`src/rtl/gray_counter_if.sv`:
```
// Bus bundle for the Gray-code counter: control strobes in, count and flags out.
interface gray_counter_if #(
    parameter int unsigned WIDTH = 4
) ();
    logic             clr;
    logic             load;
    logic [WIDTH-1:0] load_bin;
    logic             en;
    logic             up_dn;
    logic [WIDTH-1:0] gray;
    logic [WIDTH-1:0] binary;
    logic             wrap;
    logic             at_max;

    // Controller side: drives the strobes, observes the count.
    modport master (
        output clr, load, load_bin, en, up_dn,
        input  gray, binary, wrap, at_max
    );

    // Counter side: samples the strobes, drives the count.
    modport slave (
        input  clr, load, load_bin, en, up_dn,
        output gray, binary, wrap, at_max
    );
endinterface

```
`src/rtl/gray_counter.sv`:
```
// Parameterised Gray-code counter with binary shadow, clear, load, up/down and wrap pulse.
// WIDTH must be at least 2.
module gray_counter #(
    parameter int unsigned WIDTH = 4
) (
    input  logic          clk,
    input  logic          rst_n,
    gray_counter_if.slave bus
);
    localparam logic [WIDTH-1:0] MAX_VAL = '1;
    localparam logic [WIDTH-1:0] ONE     = WIDTH'(1);

    logic [WIDTH-1:0] bin_q;
    logic [WIDTH-1:0] gray_q;
    logic             wrap_q;

    logic [WIDTH-1:0] next_bin;
    logic [WIDTH-1:0] next_gray;
    logic             next_wrap;

    // Next binary value by priority clr > load > count; wrap only on en-driven roll-over.
    always_comb begin
        next_bin  = bin_q;
        next_wrap = 1'b0;
        if (bus.clr) begin
            next_bin = '0;
        end else if (bus.load) begin
            next_bin = bus.load_bin;
        end else if (bus.en) begin
            if (bus.up_dn) begin
                next_bin  = bin_q + ONE;
                next_wrap = (bin_q == MAX_VAL);
            end else begin
                next_bin  = bin_q - ONE;
                next_wrap = (bin_q == '0);
            end
        end
        next_gray = next_bin ^ (next_bin >> 1);
    end

    // Binary, Gray and wrap registers share one edge so gray is never decoded combinationally.
    always_ff @(posedge clk or negedge rst_n) begin
        if (!rst_n) begin
            bin_q  <= '0;
            gray_q <= '0;
            wrap_q <= 1'b0;
        end else begin
            bin_q  <= next_bin;
            gray_q <= next_gray;
            wrap_q <= next_wrap;
        end
    end

    assign bus.binary = bin_q;
    assign bus.gray   = gray_q;
    assign bus.wrap   = wrap_q;
    assign bus.at_max = (bin_q == MAX_VAL);
endmodule

```
`src/flat_wrapper.sv`:
```
// flat-port wrapper written by rule: the top's interface ports become plain ports
module gray_counter_flat 
#(
    parameter int unsigned WIDTH = 4
)
  (clk, rst_n, bus_clr, bus_load, bus_load_bin, bus_en, bus_up_dn, bus_gray, bus_binary, bus_wrap, bus_at_max);
  gray_counter_if #(.WIDTH(WIDTH)) bus_i ();
  input  logic clk;
  input  logic rst_n;
  input wire logic [$bits(bus_i.clr)-1:0] bus_clr;
  input wire logic [$bits(bus_i.load)-1:0] bus_load;
  input wire logic [$bits(bus_i.load_bin)-1:0] bus_load_bin;
  input wire logic [$bits(bus_i.en)-1:0] bus_en;
  input wire logic [$bits(bus_i.up_dn)-1:0] bus_up_dn;
  output wire logic [$bits(bus_i.gray)-1:0] bus_gray;
  output wire logic [$bits(bus_i.binary)-1:0] bus_binary;
  output wire logic [$bits(bus_i.wrap)-1:0] bus_wrap;
  output wire logic [$bits(bus_i.at_max)-1:0] bus_at_max;
  assign bus_i.clr = bus_clr;
  assign bus_i.load = bus_load;
  assign bus_i.load_bin = bus_load_bin;
  assign bus_i.en = bus_en;
  assign bus_i.up_dn = bus_up_dn;
  assign bus_gray = bus_i.gray;
  assign bus_binary = bus_i.binary;
  assign bus_wrap = bus_i.wrap;
  assign bus_at_max = bus_i.at_max;
  gray_counter #(.WIDTH(WIDTH)) u_core (.clk(clk), .rst_n(rst_n), .bus(bus_i));
endmodule
```
`config.mk`:
```
export PLATFORM = asap7
export DESIGN_NAME = gray_counter_flat
export DESIGN_NICKNAME = d
export VERILOG_FILES = /design/src/rtl/gray_counter_if.sv /design/src/rtl/gray_counter.sv /design/src/flat_wrapper.sv
export SDC_FILE = /design/constraint.sdc
export NUM_CORES = 1
export LEC_CHECK = 0
export ABC_AREA = 0
export BUFFER_PORTS_ARGS = -buffer_cell BUFx2_ASAP7_75t_R
export CAP_MARGIN = 30
export CORE_AREA = 2.5 2.5 6.6 6.8
export CORNER = BC
export CTS_CLUSTER_SIZE = 40
export DETAILED_ROUTE_END_ITERATION = 10
export DIE_AREA = 0 0 9.1 9.3
export PLACE_DENSITY = 0.83
export SYNTH_ARGS = -nofsm -noshare
export SYNTH_HDL_FRONTEND = slang
export SYNTH_SLANG_ARGS = --single-unit
```
`constraint.sdc`:
```
# times in ps, capacitances in fF
create_clock -name clk -period 230 [get_ports clk]
set_input_delay 46 -clock clk [delete_from_list [all_inputs] [get_ports clk]]
set_output_delay 46 -clock clk [all_outputs]
set_load 10 [all_outputs]
```
==> flow_summary.html, run 1 <==
<table>
<tr><th>Metric</th><th>Value</th></tr>
<tr><th colspan="2">Outcome</th></tr>
<tr><td>Run status</td><td>finished, final reports clean</td></tr>
<tr><th colspan="2">Logic synthesis</th></tr>
<tr><td>Yosys synthesis warning count</td><td>1</td></tr>
<tr><td>Cells after synthesis</td><td>52</td></tr>
<tr><td>Top post-synthesis cells by count</td><td>11 x INVx1, 8 x DFFASRHQNx1, 3 x AND2x2, 3 x AO21x1</td></tr>
<tr><td>Sequential-to-total area share from yosys stat</td><td>40.8%</td></tr>
<tr><td>Number of distinct library cells after synthesis</td><td>26</td></tr>
<tr><td>Cell types occupying the most area after synthesis</td><td>DFFASRHQNx1 41%, INVx1 6.5%, XNOR2x1 4.7%</td></tr>
<tr><td>Yosys reg bits</td><td>8</td></tr>
<tr><td>Synth async-reset ratio</td><td>100%</td></tr>
<tr><td>Most frequently used cell type in the post-synthesis netlist</td><td>INVx1</td></tr>
<tr><td>Post-synthesis cell type with the largest combined area</td><td>DFFASRHQNx1</td></tr>
<tr><td>Area of the mapped netlist</td><td>7.44 um2</td></tr>
<tr><td>Average instance area after synthesis</td><td>0.143 um2</td></tr>
<tr><td>Top-area cell type share of the netlist area</td><td>40.8%</td></tr>
<tr><td>Primary flip-flop cell chosen by synthesis mapping</td><td>DFFASRHQNx1</td></tr>
<tr><th colspan="2">CTS</th></tr>
<tr><td>TritonCTS clock tree</td><td>done</td></tr>
<tr><td>Inserted Clock Buffers</td><td>3</td></tr>
<tr><td>Hold-fix buffers at CTS</td><td>0</td></tr>
<tr><td>H-tree Lvls</td><td>1</td></tr>
<tr><td>Cts repair resizes</td><td>0</td></tr>
<tr><td>Post-CTS Setup Bufs</td><td>0</td></tr>
<tr><td>Clock slew at the register clock pins of the worst setup and hold paths</td><td>11 ps</td></tr>
<tr><td>Number of clock sinks seen by CTS</td><td>8</td></tr>
<tr><td>Clock Path Buffers</td><td>2</td></tr>
<tr><td>Master cell of the clock root buffer</td><td>BUFx2</td></tr>
<tr><td>Clk Latency, worst-skew pair</td><td>27 ps</td></tr>
<tr><th colspan="2">STA</th></tr>
<tr><td>Period utilization</td><td>89.3%</td></tr>
<tr><td>Transition time at the pin with the least slew margin</td><td>38.9 ps</td></tr>
<tr><td>Min cycle time layout</td><td>205 ps</td></tr>
<tr><td>RSZ-0062 raised after global routing</td><td>false</td></tr>
<tr><td>Final Hold Viols</td><td>0</td></tr>
<tr><td>Worst relative slew slack</td><td>87.9%</td></tr>
<tr><td>Final number of setup-violating endpoints</td><td>0</td></tr>
<tr><td>Max frequency</td><td>4870 MHz</td></tr>
<tr><td>Total Neg Setup Slack</td><td>0 ps</td></tr>
<tr><td>Setup slack after layout</td><td>24.6 ps</td></tr>
<tr><td>Max Clock Skew</td><td>1.44 ps</td></tr>
<tr><td>Max Slew Vio Count</td><td>0</td></tr>
<tr><th colspan="2">Routing</th></tr>
<tr><td>Vias post-DR</td><td>502</td></tr>
<tr><td>Wire length per cell</td><td>1.36 um</td></tr>
<tr><td>Iteration-0 DRC count of the detailed router</td><td>2</td></tr>
<tr><td>Post-DR vias/cell</td><td>4.61</td></tr>
<tr><td>DRC violations left</td><td>0</td></tr>
<tr><td>Total iterations of the first detailed-routing run</td><td>2</td></tr>
<tr><td>Post-detailed-route count of antenna-violating nets</td><td>0</td></tr>
<tr><td>Final wirelength</td><td>148 um</td></tr>
<tr><th colspan="2">Global route</th></tr>
<tr><td>GRT Overall Usage</td><td>2.26%</td></tr>
<tr><td>Global-route congestion overflow total</td><td>0</td></tr>
<tr><td>Maximum number of pins on one net before global-route repair</td><td>9</td></tr>
<tr><td>Global-route wire length before repair</td><td>232 um</td></tr>
<tr><td>Via count of the first global-routing pass</td><td>514</td></tr>
<tr><th colspan="2">Pwr</th></tr>
<tr><td>Worst supply voltage drop on vdd</td><td>3840 uV</td></tr>
<tr><td>Total power per unit cell area</td><td>14800 mW/mm2</td></tr>
<tr><td>Lkg Pwr</td><td>5.04 nW</td></tr>
<tr><th colspan="2">Setup path</th></tr>
<tr><td>Start of the worst register-to-register path</td><td>u_core.bus.binary[0]$_DFF_PN0_</td></tr>
<tr><td>Worst setup path class</td><td>reg -&gt; reg</td></tr>
<tr><td>Worst-case reg-to-reg path depth</td><td>7</td></tr>
<tr><td>Type of origin of the critical path</td><td>register</td></tr>
<tr><td>Critical path data required time</td><td>243 ps</td></tr>
<tr><td>Maximum fanout count along the critical path</td><td>4</td></tr>
<tr><td>R2R setup slack</td><td>25 ps</td></tr>
<tr><td>Worst R2R End</td><td>u_core.bus.gray[1]$_DFF_PN0_</td></tr>
<tr><td>CP endpoint kind</td><td>register</td></tr>
<tr><td>Arrival time reported for the critical path endpoint</td><td>219 ps</td></tr>
<tr><th colspan="2">Floorplan</th></tr>
<tr><td>Area of the core region</td><td>16.4 um2</td></tr>
<tr><td>Horizontal die dimension</td><td>9.10 um</td></tr>
<tr><td>Die height</td><td>9.30 um</td></tr>
<tr><td>Number of placed I/O pins</td><td>20</td></tr>
<tr><td>Starting Density</td><td>45.3%</td></tr>
<tr><td>Standard-cell row count</td><td>15</td></tr>
<tr><td>Die Footprint</td><td>84.6 um2</td></tr>
<tr><th colspan="2">Placement</th></tr>
<tr><td>Setup WS pre-CTS</td><td>21.4 ps</td></tr>
<tr><td>GP Congestion</td><td>0.486</td></tr>
<tr><td>Detail Placement HPWL</td><td>138 um</td></tr>
<tr><td>Port-buffer cells</td><td>19</td></tr>
<tr><th colspan="2">Layout</th></tr>
<tr><td>Final standard cell utilization of the core</td><td>61.4%</td></tr>
<tr><td>Multi-input gate area</td><td>3.62 um2</td></tr>
<tr><td>Ant. Diodes</td><td>0</td></tr>
<tr><td>Fin nets</td><td>92</td></tr>
<tr><td>Final-layout fill cell count</td><td>99</td></tr>
<tr><td>Share of layout cells above drive strength 1</td><td>48.1%</td></tr>
<tr><td>Register area</td><td>3.03 um2</td></tr>
<tr><td>Signed area change from the synthesized netlist to the final layout</td><td>35.5%</td></tr>
<tr><th colspan="2">Job</th></tr>
<tr><td>Max_cap viols</td><td>0</td></tr>
<tr><th colspan="2">Min path</th></tr>
<tr><td>Worst min path class</td><td>in -&gt; async</td></tr>
</table>
## per-layer routing
| layer | track usage (%) | wire length (um) |
|---|---|---|
| M4 | 2.18 | 31 |
| M6 | 0 | 0 |
| M2 | 3.30 | 41 |
| M7 | 0 | 0 |
| M3 | 4.08 | 64 |
| M5 | 1.72 | 11 |
## metrics by stage
stage / total power [mW] / hold slack, ps / cell area [um2] / std cells
finish: 0.150 / 14.9 / 10.1 / 109
global route: 0.155 / 14.4 / 10.1 / 109
CTS: 0.150 / 15.3 / 10.1 / 109
detailed placement: 0.118 / 51.4 / 9.86 / 106
global placement: 0.117 / 51.3 / 9.86 / 106
floorplan: 0.104 / 29.1 / 7.77 / 59
## flip-flops by register name, summed over array words and instances (netlist names)
name	flops
u_core.bus.gray	3
u_core.bus.binary	4
u_core.bus.wrap	1
## power by group
group          internal (mW)  switching (mW)  leakage, nW
logic                 0.0258          0.0418         4.03
registers             0.0451         0.00352        0.879
clock network         0.0174          0.0160        0.130
## logic make-up after synthesis
logic type | after synthesis | share of synthesized area, %
compound gates | 7 | 10.0
xor+xnor | 6 | 13.3
fa+ha+maj | 1 | 2.75
buf+inv | 14 | 10.0
flops | 8 | 40.8
other cells | 1 | 0.588
simple gates | 15 | 22.5
## cells in the final DEF, fill, tap and decap left out
master	count
AND2x2	3
AND2x4	1
AND3x1	1
AND4x1	1
AND4x2	1
AND5x2	1
AO21x1	3
AO22x1	1
BUFx2	22
DFFASRHQNx1	8
FAx1	1
INVx1	9
INVx2	2
INVx4	1
NAND2x1	1
NOR2x1	2
OA211x2	1
OAI21x1	2
OR2x4	1
OR3x1	1
OR3x2	1
OR4x1	1
TIEHIx1	8
XNOR2x1	2
XNOR2x2	2
XOR2x2	2
## worst max-delay path, cell delays in order (launching register included)
cell and delay, ps:
DFFASRHQNx1 53, INVx2 12, FAx1 19, XOR2x2 29
AND2x2 15, XNOR2x2 20, AO21x1 23, XNOR2x1 20
## area by class of cell
class	instances	area share [%]
inverter	12	5.93
timing repair buffer	19	13.7
sequential	8	30.1
tap	30	8.68
tie	8	3.47
multi-input combinational	29	35.9
clock buffer	3	2.17
## how the worst max path moves through the flow
| stage | start | end | slack (ps) | cells past startpoint |
|---|---|---|---|---|
| 2_1_floorplan | u_core.bus.binary[0]$_DFF_PN0_ | u_core.bus.gray[1]$_DFF_PN0_ | 14 | 7 |
| 6_report | u_core.bus.binary[0]$_DFF_PN0_ | u_core.bus.gray[1]$_DFF_PN0_ | 25 | 7 |
| 5_1_grt | u_core.bus.binary[0]$_DFF_PN0_ | u_core.bus.gray[2]$_DFF_PN0_ | 20 | 7 |
| 3_3_place_gp | bus_up_dn | u_core.bus.gray[2]$_DFF_PN0_ | 23 | 8 |
| 3_5_place_dp | bus_up_dn | u_core.bus.gray[1]$_DFF_PN0_ | 21 | 8 |
| 4_1_cts | u_core.bus.binary[0]$_DFF_PN0_ | u_core.bus.gray[1]$_DFF_PN0_ | 24 | 7 |
Note: power is estimated with default switching activity, not from simulation.
==> inputs of run 2 (changes only) <==
--- a/config.mk
+++ b/config.mk
@@ -13,7 +13,7 @@
 export CTS_CLUSTER_SIZE = 40
 export DETAILED_ROUTE_END_ITERATION = 10
 export DIE_AREA = 0 0 9.1 9.3
-export PLACE_DENSITY = 0.83
+export PLACE_DENSITY = 0.74
 export SYNTH_ARGS = -nofsm -noshare
 export SYNTH_HDL_FRONTEND = slang
 export SYNTH_SLANG_ARGS = --single-unit
==> run 2 against run 1 <==
Against the previous run:
- first-iteration DRC count rose to 8.5 times the previous value
- sequential cell count did not move
- largest power group unchanged
- highest routed layer unchanged
- critical endpoint is now u_core.bus.gray[2]$_DFF_PN0_
- worst hold slack improved by 0.40 ps
- non-clock buffer count stayed put
==> flow_summary.html, run 2 (same netlist as run 1, synthesis figures left out) <==
<table>
<tr><th>Metric</th><th>Value</th></tr>
<tr><th colspan="2">CTS</th></tr>
<tr><td>Hold-fix buffers at CTS</td><td>0 (unchanged)</td></tr>
<tr><td>Master cell of the clock root buffer</td><td>BUFx2</td></tr>
<tr><td>Clock Path Buffers</td><td>2 (unchanged)</td></tr>
<tr><td>Clock slew at the register clock pins of the worst setup and hold paths</td><td>10 ps (about the same)</td></tr>
<tr><td>Post-CTS Setup Bufs</td><td>0 (unchanged)</td></tr>
<tr><td>Number of clock sinks seen by CTS</td><td>8 (unchanged)</td></tr>
<tr><td>Clk Latency, worst-skew pair</td><td>27 ps (about the same)</td></tr>
<tr><td>TritonCTS clock tree</td><td>done</td></tr>
<tr><td>Cts repair resizes</td><td>0 (unchanged)</td></tr>
<tr><td>Inserted Clock Buffers</td><td>3 (unchanged)</td></tr>
<tr><td>H-tree Lvls</td><td>1 (unchanged)</td></tr>
<tr><th colspan="2">Setup path</th></tr>
<tr><td>R2R setup slack</td><td>25 ps (about the same)</td></tr>
<tr><td>Maximum fanout count along the critical path</td><td>4 (unchanged)</td></tr>
<tr><td>Type of origin of the critical path</td><td>register</td></tr>
<tr><td>Worst-case reg-to-reg path depth</td><td>7 (unchanged)</td></tr>
<tr><td>Arrival time reported for the critical path endpoint</td><td>217 ps (about the same)</td></tr>
<tr><td>Worst setup path class</td><td>reg -&gt; reg</td></tr>
<tr><td>Worst R2R End</td><td>u_core.bus.gray[2]$_DFF_PN0_</td></tr>
<tr><td>Critical path data required time</td><td>243 ps (about the same)</td></tr>
<tr><td>Start of the worst register-to-register path</td><td>u_core.bus.binary[0]$_DFF_PN0_</td></tr>
<tr><td>CP endpoint kind</td><td>register</td></tr>
<tr><th colspan="2">Layout</th></tr>
<tr><td>Commonest non-fill, non-tap cell in the layout</td><td>BUFx2</td></tr>
<tr><td>Share of layout cells above drive strength 1</td><td>48.1% (unchanged)</td></tr>
<tr><td>Ant. Diodes</td><td>0 (unchanged)</td></tr>
<tr><td>Final-layout fill cell count</td><td>104 (+5.1%)</td></tr>
<tr><td>Signed area change from the synthesized netlist to the final layout</td><td>35.5% (unchanged)</td></tr>
<tr><td>Most frequent cells in the layout</td><td>22 x BUFx2, 9 x INVx1, 8 x DFFASRHQNx1, 8 x TIEHIx1</td></tr>
<tr><td>Max reg flops</td><td>4 (unchanged)</td></tr>
<tr><td>Fin nets</td><td>92 (unchanged)</td></tr>
<tr><th colspan="2">Global route</th></tr>
<tr><td>GRT Overall Usage</td><td>2.24% (-0.017 points)</td></tr>
<tr><td>Maximum number of pins on one net before global-route repair</td><td>9 (unchanged)</td></tr>
<tr><td>Via count of the first global-routing pass</td><td>526 (+2.3%)</td></tr>
<tr><td>Global-route congestion overflow total</td><td>0 (unchanged)</td></tr>
<tr><td>Global-route wire length before repair</td><td>233 um (+0.43%)</td></tr>
<tr><th colspan="2">Min path</th></tr>
<tr><td>Worst min path class</td><td>in -&gt; async</td></tr>
<tr><th colspan="2">STA</th></tr>
<tr><td>RSZ-0062 raised after global routing</td><td>false</td></tr>
<tr><td>Setup slack after layout</td><td>25.3 ps (+0.659 ps)</td></tr>
<tr><td>Total Neg Setup Slack</td><td>0 ps (unchanged)</td></tr>
<tr><td>Transition time at the pin with the least slew margin</td><td>38.5 ps (-0.364 ps)</td></tr>
<tr><td>Final Hold Viols</td><td>0 (unchanged)</td></tr>
<tr><td>Max frequency</td><td>4880 MHz (+0.32%)</td></tr>
<tr><td>Final number of setup-violating endpoints</td><td>0 (unchanged)</td></tr>
<tr><td>Min cycle time layout</td><td>205 ps (-0.659 ps)</td></tr>
<tr><td>Max Slew Vio Count</td><td>0 (unchanged)</td></tr>
<tr><td>Period utilization</td><td>89.0% (-0.29 points)</td></tr>
<tr><td>Worst relative slew slack</td><td>88.0% (+0.11 points)</td></tr>
<tr><td>Max Clock Skew</td><td>1.10 ps (-0.339 ps)</td></tr>
<tr><th colspan="2">Floorplan</th></tr>
<tr><td>Die Footprint</td><td>84.6 um2 (unchanged)</td></tr>
<tr><td>Standard-cell row count</td><td>15 (unchanged)</td></tr>
<tr><td>Starting Density</td><td>45.3% (unchanged)</td></tr>
<tr><td>Area of the core region</td><td>16.4 um2 (unchanged)</td></tr>
<tr><td>Horizontal die dimension</td><td>9.10 um (unchanged)</td></tr>
<tr><td>Number of placed I/O pins</td><td>20 (unchanged)</td></tr>
<tr><td>Die height</td><td>9.30 um (unchanged)</td></tr>
<tr><th colspan="2">Routing</th></tr>
<tr><td>DRC violations left</td><td>0 (unchanged)</td></tr>
<tr><td>M2 wire length</td><td>41 um (unchanged)</td></tr>
<tr><td>Post-detailed-route count of antenna-violating nets</td><td>0 (unchanged)</td></tr>
<tr><td>Vias post-DR</td><td>492 (-2.0%)</td></tr>
<tr><td>Total iterations of the first detailed-routing run</td><td>2 (unchanged)</td></tr>
<tr><td>Post-DR vias/cell</td><td>4.51 (-2.0%)</td></tr>
<tr><td>Final wirelength</td><td>142 um (-4.1%)</td></tr>
<tr><td>Iteration-0 DRC count of the detailed router</td><td>17 (+15)</td></tr>
<tr><td>Length of routed M3 wiring</td><td>64 um (unchanged)</td></tr>
<tr><td>Routed M4 length</td><td>29 um (-6.5%)</td></tr>
<tr><td>Wire length per cell</td><td>1.30 um (-4.1%)</td></tr>
<tr><th colspan="2">Placement</th></tr>
<tr><td>Setup WS pre-CTS</td><td>21.7 ps (+0.321 ps)</td></tr>
<tr><td>Detail Placement HPWL</td><td>133 um (-4.1%)</td></tr>
<tr><td>Port-buffer cells</td><td>19 (unchanged)</td></tr>
<tr><td>GP Congestion</td><td>0.504 (+3.7%)</td></tr>
<tr><th colspan="2">Pwr</th></tr>
<tr><td>Total power per unit cell area</td><td>14800 mW/mm2 (-0.31%)</td></tr>
<tr><td>Relative contribution of the clock network to total power</td><td>22.3% (about the same)</td></tr>
<tr><td>Sequential share of power</td><td>32.7% (+0.2 points)</td></tr>
<tr><td>Lkg Pwr</td><td>5.04 nW (unchanged)</td></tr>
<tr><td>NetSw</td><td>0.0608 mW (-0.74%)</td></tr>
<tr><td>Combinational fraction of design power</td><td>45.1% (about the same)</td></tr>
<tr><td>Internal power consumption</td><td>0.0883 mW (about the same)</td></tr>
<tr><td>Worst supply voltage drop on vdd</td><td>3890 uV (+1.3%)</td></tr>
<tr><td>Net switching fraction of the power</td><td>40.8% (-0.18 points)</td></tr>
<tr><th colspan="2">Job</th></tr>
<tr><td>Max_cap viols</td><td>0 (unchanged)</td></tr>
<tr><th colspan="2">Outcome</th></tr>
<tr><td>Run status</td><td>finished, final reports clean</td></tr>
</table>
-- run 2: cell counts in the layout (fill, tap and decap cells not counted) --
Identical to the previous run, type by type.
-- run 2: cell type report --
| type | count | area [um2] | share of cell area (%) |
|---|---|---|---|
| repair buffers | 19 | 1.39 | 13.7 |
| well taps | 30 | 0.875 | 8.68 |
| clock buffers | 3 | 0.219 | 2.17 |
| multi-input cells | 29 | 3.62 | 35.9 |
| flip-flops and latches | 8 | 3.03 | 30.1 |
| inverters | 12 | 0.598 | 5.93 |
| tie cells | 8 | 0.350 | 3.47 |
-- run 2: how the worst max path moves through the flow --
| stage | startpoint | to | slack, ps | depth (start not counted) |
|---|---|---|---|---|
| 6_report | u_core.bus.binary[0]$_DFF_PN0_ | u_core.bus.gray[2]$_DFF_PN0_ | 25 | 7 |
| 5_1_grt | u_core.bus.binary[0]$_DFF_PN0_ | u_core.bus.gray[2]$_DFF_PN0_ | 17 | 7 |
| 4_1_cts | u_core.bus.binary[0]$_DFF_PN0_ | u_core.bus.gray[2]$_DFF_PN0_ | 24 | 7 |
| 3_5_place_dp | bus_up_dn | u_core.bus.gray[1]$_DFF_PN0_ | 22 | 8 |
| 3_3_place_gp | bus_up_dn | u_core.bus.gray[1]$_DFF_PN0_ | 23 | 8 |
| 2_1_floorplan | u_core.bus.binary[0]$_DFF_PN0_ | u_core.bus.gray[1]$_DFF_PN0_ | 14 | 7 |
-- run 2: critical path, stage by stage, from the launching register on --
cell	delay, ps
DFFASRHQNx1	53
INVx2	12
FAx1	19
XOR2x2	29
AND2x2	14
XNOR2x2	20
AO21x1	22
XNOR2x1	20
-- run 2: routing by layer --
| metal | track usage [%] | part of all wire (%) | vias to the layer above |
|---|---|---|---|
| M1 | - | - | 204 |
| M2 | 3.60 | 29 | 252 |
| M3 | 4.15 | 45 | 26 |
| M4 | 1.99 | 20 | 10 |
| M5 | 1.39 | 4.9 | 0 |
| M6 | 0 | 0 | 0 |
| M7 | 0 | 0 | - |
-- run 2: power by group through the flow --
stage | sequential [mW] | clock, mW | combinational (mW)
CTS | 0.0487 | 0.0337 | 0.0680
detailed placement | 0.0495 | 0 | 0.0680
global route | 0.0490 | 0.0349 | 0.0700
global placement | 0.0494 | 0 | 0.0677
floorplan | 0.0489 | 0 | 0.0547
finish | 0.0487 | 0.0332 | 0.0672
-- run 2: stage by stage --
step / util (%) / cells / hold WS [ps] / power [mW] / area, um2
floorplan: - / 59 / 29.1 / 0.104 / 7.77
global placement: 60.1 / 106 / 51.3 / 0.117 / 9.86
detailed placement: 60.1 / 106 / 51.3 / 0.117 / 9.86
CTS: 61.4 / 109 / 15.4 / 0.150 / 10.1
global route: 61.4 / 109 / 15.1 / 0.154 / 10.1
finish: 61.4 / 109 / 15.2 / 0.149 / 10.1
==> inputs of run 3 (changes only) <==
--- a/config.mk
+++ b/config.mk
@@ -8,12 +8,11 @@
 export ABC_AREA = 0
 export BUFFER_PORTS_ARGS = -buffer_cell BUFx2_ASAP7_75t_R
 export CAP_MARGIN = 30
-export CORE_AREA = 2.5 2.5 6.6 6.8
+export CORE_MARGIN = 2.5
+export CORE_UTILIZATION = 31
 export CORNER = BC
 export CTS_CLUSTER_SIZE = 40
 export DETAILED_ROUTE_END_ITERATION = 10
-export DIE_AREA = 0 0 9.1 9.3
-export PLACE_DENSITY = 0.74
 export SYNTH_ARGS = -nofsm -noshare
 export SYNTH_HDL_FRONTEND = slang
 export SYNTH_SLANG_ARGS = --single-unit
==> run 3 against run 2 <==
Against the previous run:
- utilization decreased by 15 points
- die area increased by 16%
- critical path depth unchanged
- routed wire length up 13%
- setup slack worse by 0.19 ps
- worst hold slack worse by 0.45 ps
- sequential power barely moved
- sequential cell count did not move
- non-clock buffer count unchanged
- sequential share of layout area shrank 0.34 points
- first-iteration DRC count decreased by 76%
- critical path type unchanged
- largest power group unchanged
==> flow_summary.html, run 3 (same netlist as run 1, synthesis figures left out) <==
<table>
<tr><th>Metric</th><th>Value</th></tr>
<tr><th colspan="2">Global route</th></tr>
<tr><td>Global-route congestion overflow total</td><td>0 (unchanged)</td></tr>
<tr><td>Global-route track usage on M2</td><td>3.49% (-0.11 points)</td></tr>
<tr><td>Global-route wire length before repair</td><td>251 um (+7.7%)</td></tr>
<tr><td>GRT Overall Usage</td><td>2.10% (-0.14 points)</td></tr>
<tr><td>Maximum number of pins on one net before global-route repair</td><td>9 (unchanged)</td></tr>
<tr><td>Grt peak-use layer</td><td>M3</td></tr>
<tr><td>Via count of the first global-routing pass</td><td>549 (+4.4%)</td></tr>
<tr><td>M3 track demand over resource in global routing</td><td>3.77% (-0.38 points)</td></tr>
<tr><td>M4 Track Usage GR</td><td>1.35% (-0.64 points)</td></tr>
<tr><th colspan="2">CTS</th></tr>
<tr><td>Hold-fix buffers at CTS</td><td>0 (unchanged)</td></tr>
<tr><td>H-tree Lvls</td><td>1 (unchanged)</td></tr>
<tr><td>Clock slew at the register clock pins of the worst setup and hold paths</td><td>11 ps (about the same)</td></tr>
<tr><td>Post-CTS Setup Bufs</td><td>0 (unchanged)</td></tr>
<tr><td>Number of clock sinks seen by CTS</td><td>8 (unchanged)</td></tr>
<tr><td>Clock Path Buffers</td><td>2 (unchanged)</td></tr>
<tr><td>Inserted Clock Buffers</td><td>3 (unchanged)</td></tr>
<tr><td>Clk Latency, worst-skew pair</td><td>27 ps (about the same)</td></tr>
<tr><td>Cts repair resizes</td><td>0 (unchanged)</td></tr>
<tr><td>Master cell of the clock root buffer</td><td>BUFx2</td></tr>
<tr><td>TritonCTS clock tree</td><td>done</td></tr>
<tr><th colspan="2">Layout</th></tr>
<tr><td>Area of all placed cells without fillers</td><td>10.2 um2 (+1.2%)</td></tr>
<tr><td>Final-layout fill cell count</td><td>130 (+25%)</td></tr>
<tr><td>Ant. Diodes</td><td>0 (unchanged)</td></tr>
<tr><td>Commonest non-fill, non-tap cell in the layout</td><td>BUFx2</td></tr>
<tr><td>Share of layout cells above drive strength 1</td><td>48.1% (unchanged)</td></tr>
<tr><td>Multi-input gate area</td><td>3.62 um2 (unchanged)</td></tr>
<tr><td>Fin nets</td><td>92 (unchanged)</td></tr>
<tr><td>Register area</td><td>3.03 um2 (unchanged)</td></tr>
<tr><td>Signed area change from the synthesized netlist to the final layout</td><td>37.1%</td></tr>
<tr><td>Max reg flops</td><td>4 (unchanged)</td></tr>
<tr><td>Most frequent cells in the layout</td><td>22 x BUFx2, 9 x INVx1, 8 x DFFASRHQNx1, 8 x TIEHIx1</td></tr>
<tr><th colspan="2">Routing</th></tr>
<tr><td>Iteration-0 DRC count of the detailed router</td><td>4 (-13)</td></tr>
<tr><td>Total iterations of the first detailed-routing run</td><td>2 (unchanged)</td></tr>
<tr><td>Post-DR vias/cell</td><td>4.46 (-1.2%)</td></tr>
<tr><td>Wire length per cell</td><td>1.42 um (+8.7%)</td></tr>
<tr><td>Vias post-DR</td><td>504 (+2.4%)</td></tr>
<tr><td>Final wirelength</td><td>160 um (+13%)</td></tr>
<tr><td>Post-detailed-route count of antenna-violating nets</td><td>0 (unchanged)</td></tr>
<tr><td>DRC violations left</td><td>0 (unchanged)</td></tr>
<tr><th colspan="2">Setup path</th></tr>
<tr><td>Arrival time reported for the critical path endpoint</td><td>219 ps (+2 ps)</td></tr>
<tr><td>Launch point of the worst path</td><td>u_core.bus.binary[0]$_DFF_PN0_</td></tr>
<tr><td>Critical path data required time</td><td>244 ps (about the same)</td></tr>
<tr><td>Critical path's top delay family</td><td>XOR/XNOR gates</td></tr>
<tr><td>Buffers and inverters on the worst path</td><td>1 (unchanged)</td></tr>
<tr><td>Critical Path, Cell by Cell</td><td>INVx2 &gt; FAx1 &gt; XOR2x2 &gt; AND2x2 &gt; XNOR2x2 &gt; AO21x1 &gt; XNOR2x1</td></tr>
<tr><td>CP endpoint kind</td><td>register</td></tr>
<tr><td>Worst path max stage delay</td><td>53 ps (about the same)</td></tr>
<tr><td>Maximum fanout count along the critical path</td><td>4 (unchanged)</td></tr>
<tr><td>Cell type of the slowest stage on the worst timing path</td><td>DFFASRHQNx1</td></tr>
<tr><td>Start of the worst register-to-register path</td><td>u_core.bus.binary[0]$_DFF_PN0_</td></tr>
<tr><td>Type of origin of the critical path</td><td>register</td></tr>
<tr><td>Worst setup path class</td><td>reg -&gt; reg</td></tr>
<tr><th colspan="2">Pwr</th></tr>
<tr><td>Net switching fraction of the power</td><td>41.2% (+0.45 points)</td></tr>
<tr><td>Total power per unit cell area</td><td>14700 mW/mm2 (-0.39%)</td></tr>
<tr><td>Combinational fraction of design power</td><td>44.9% (-0.2 points)</td></tr>
<tr><td>Worst supply voltage drop on vdd</td><td>4250 uV (+9.2%)</td></tr>
<tr><td>Lkg Pwr</td><td>5.04 nW (unchanged)</td></tr>
<tr><td>NetSw</td><td>0.0619 mW (+1.9%)</td></tr>
<tr><td>Relative contribution of the clock network to total power</td><td>22.7% (+0.4 points)</td></tr>
<tr><td>Internal power consumption</td><td>0.0883 mW (about the same)</td></tr>
<tr><td>Sequential share of power</td><td>32.4% (-0.3 points)</td></tr>
<tr><th colspan="2">Placement</th></tr>
<tr><td>Cell area after placement</td><td>9.97 um2 (+1.2%)</td></tr>
<tr><td>Port-buffer cells</td><td>19 (unchanged)</td></tr>
<tr><td>GP Congestion</td><td>0.455 (-9.8%)</td></tr>
<tr><td>Setup WS pre-CTS</td><td>21.1 ps (-0.600 ps)</td></tr>
<tr><td>Detail Placement HPWL</td><td>146 um (+9.9%)</td></tr>
<tr><th colspan="2">STA</th></tr>
<tr><td>Period utilization</td><td>89.1% (about the same)</td></tr>
<tr><td>Final Hold Viols</td><td>0 (unchanged)</td></tr>
<tr><td>Final number of setup-violating endpoints</td><td>0 (unchanged)</td></tr>
<tr><td>Total Neg Setup Slack</td><td>0 ps (unchanged)</td></tr>
<tr><td>Max Slew Vio Count</td><td>0 (unchanged)</td></tr>
<tr><td>Setup slack after layout</td><td>25.1 ps (-0.191 ps)</td></tr>
<tr><td>Max Clock Skew</td><td>1.31 ps (+0.212 ps)</td></tr>
<tr><td>Min cycle time layout</td><td>205 ps (+0.192 ps)</td></tr>
<tr><td>Worst relative slew slack</td><td>87.8% (-0.13 points)</td></tr>
<tr><td>Max frequency</td><td>4880 MHz (about the same)</td></tr>
<tr><td>RSZ-0062 raised after global routing</td><td>false</td></tr>
<tr><td>Transition time at the pin with the least slew margin</td><td>38.9 ps (+0.430 ps)</td></tr>
<tr><th colspan="2">Floorplan</th></tr>
<tr><td>Number of placed I/O pins</td><td>20 (unchanged)</td></tr>
<tr><td>Horizontal die dimension</td><td>9.90 um (+8.8%)</td></tr>
<tr><td>Die Footprint</td><td>98.0 um2 (+16%)</td></tr>
<tr><td>Starting Density</td><td>33.7% (-12 points)</td></tr>
<tr><td>Standard-cell row count</td><td>17 (+2)</td></tr>
<tr><td>Die height</td><td>9.90 um (+6.4%)</td></tr>
<tr><td>Area of the core region</td><td>22.1 um2 (+34%)</td></tr>
<tr><th colspan="2">Job</th></tr>
<tr><td>Max_cap viols</td><td>0 (unchanged)</td></tr>
<tr><th colspan="2">Min path</th></tr>
<tr><td>Worst min path class</td><td>in -&gt; async</td></tr>
<tr><th colspan="2">Outcome</th></tr>
<tr><td>Run status</td><td>finished, final reports clean</td></tr>
</table>
[run 3: cell counts in the layout (fill, tap and decap cells not counted)]
No cell type changed its count.
[run 3: cell type report]
cell class	instances	share of cell area (%)
timing repair buffer	19	13.6
tap	34	9.73
inverter	12	5.87
tie	8	3.43
multi-input combinational	29	35.5
sequential	8	29.8
clock buffer	3	2.15
[run 3: final timing paths]
path / end / slack [ps] / cells past startpoint
max: u_core.bus.gray[1]$_DFF_PN0_ / 25 / 7
min: u_core.bus.binary[2]$_DFF_PN0_ / 15 / 1
max reg2reg: u_core.bus.gray[1]$_DFF_PN0_ / 25 / 7
min reg2reg: u_core.bus.wrap$_DFF_PN0_ / 65 / 2
max in group asynchronous: u_core.bus.binary[0]$_DFF_PN0_ / 204 / 1
min in group clk: u_core.bus.wrap$_DFF_PN0_ / 37 / 2
[run 3: power by group through the flow]
stage / Clock, mW / Combinational (mW) / Sequential, mW
finish: 0.0341 / 0.0674 / 0.0487
floorplan: 0 / 0.0547 / 0.0489
global placement: 0 / 0.0683 / 0.0494
detailed placement: 0 / 0.0684 / 0.0495
global route: 0.0361 / 0.0700 / 0.0489
CTS: 0.0347 / 0.0684 / 0.0487
[run 3: worst register-to-register path, stage by stage, from the launching register on]
cell	delay [ps]
DFFASRHQNx1	53
INVx2	13
FAx1	19
XOR2x2	29
AND2x2	15
XNOR2x2	20
AO21x1	22
XNOR2x1	20
[run 3: metrics by stage]
stage	util, %	cells	total power, mW	hold WS [ps]
floorplan	-	59	0.104	29.1
detailed placement	45.2	110	0.118	51.2
finish	46.2	113	0.150	14.8
global placement	45.2	110	0.118	51.3
global route	46.2	113	0.155	14.6
CTS	46.2	113	0.152	14.7
[run 3: metal layers]
| layer | wire, um | vias up |
|---|---|---|
| M5 | 12 | 0 |
| M2 | 55 | 268 |
| M7 | 0 | - |
| M4 | 17 | 10 |
| M3 | 75 | 22 |
| M6 | 0 | 0 |
| M1 | - | 204 |
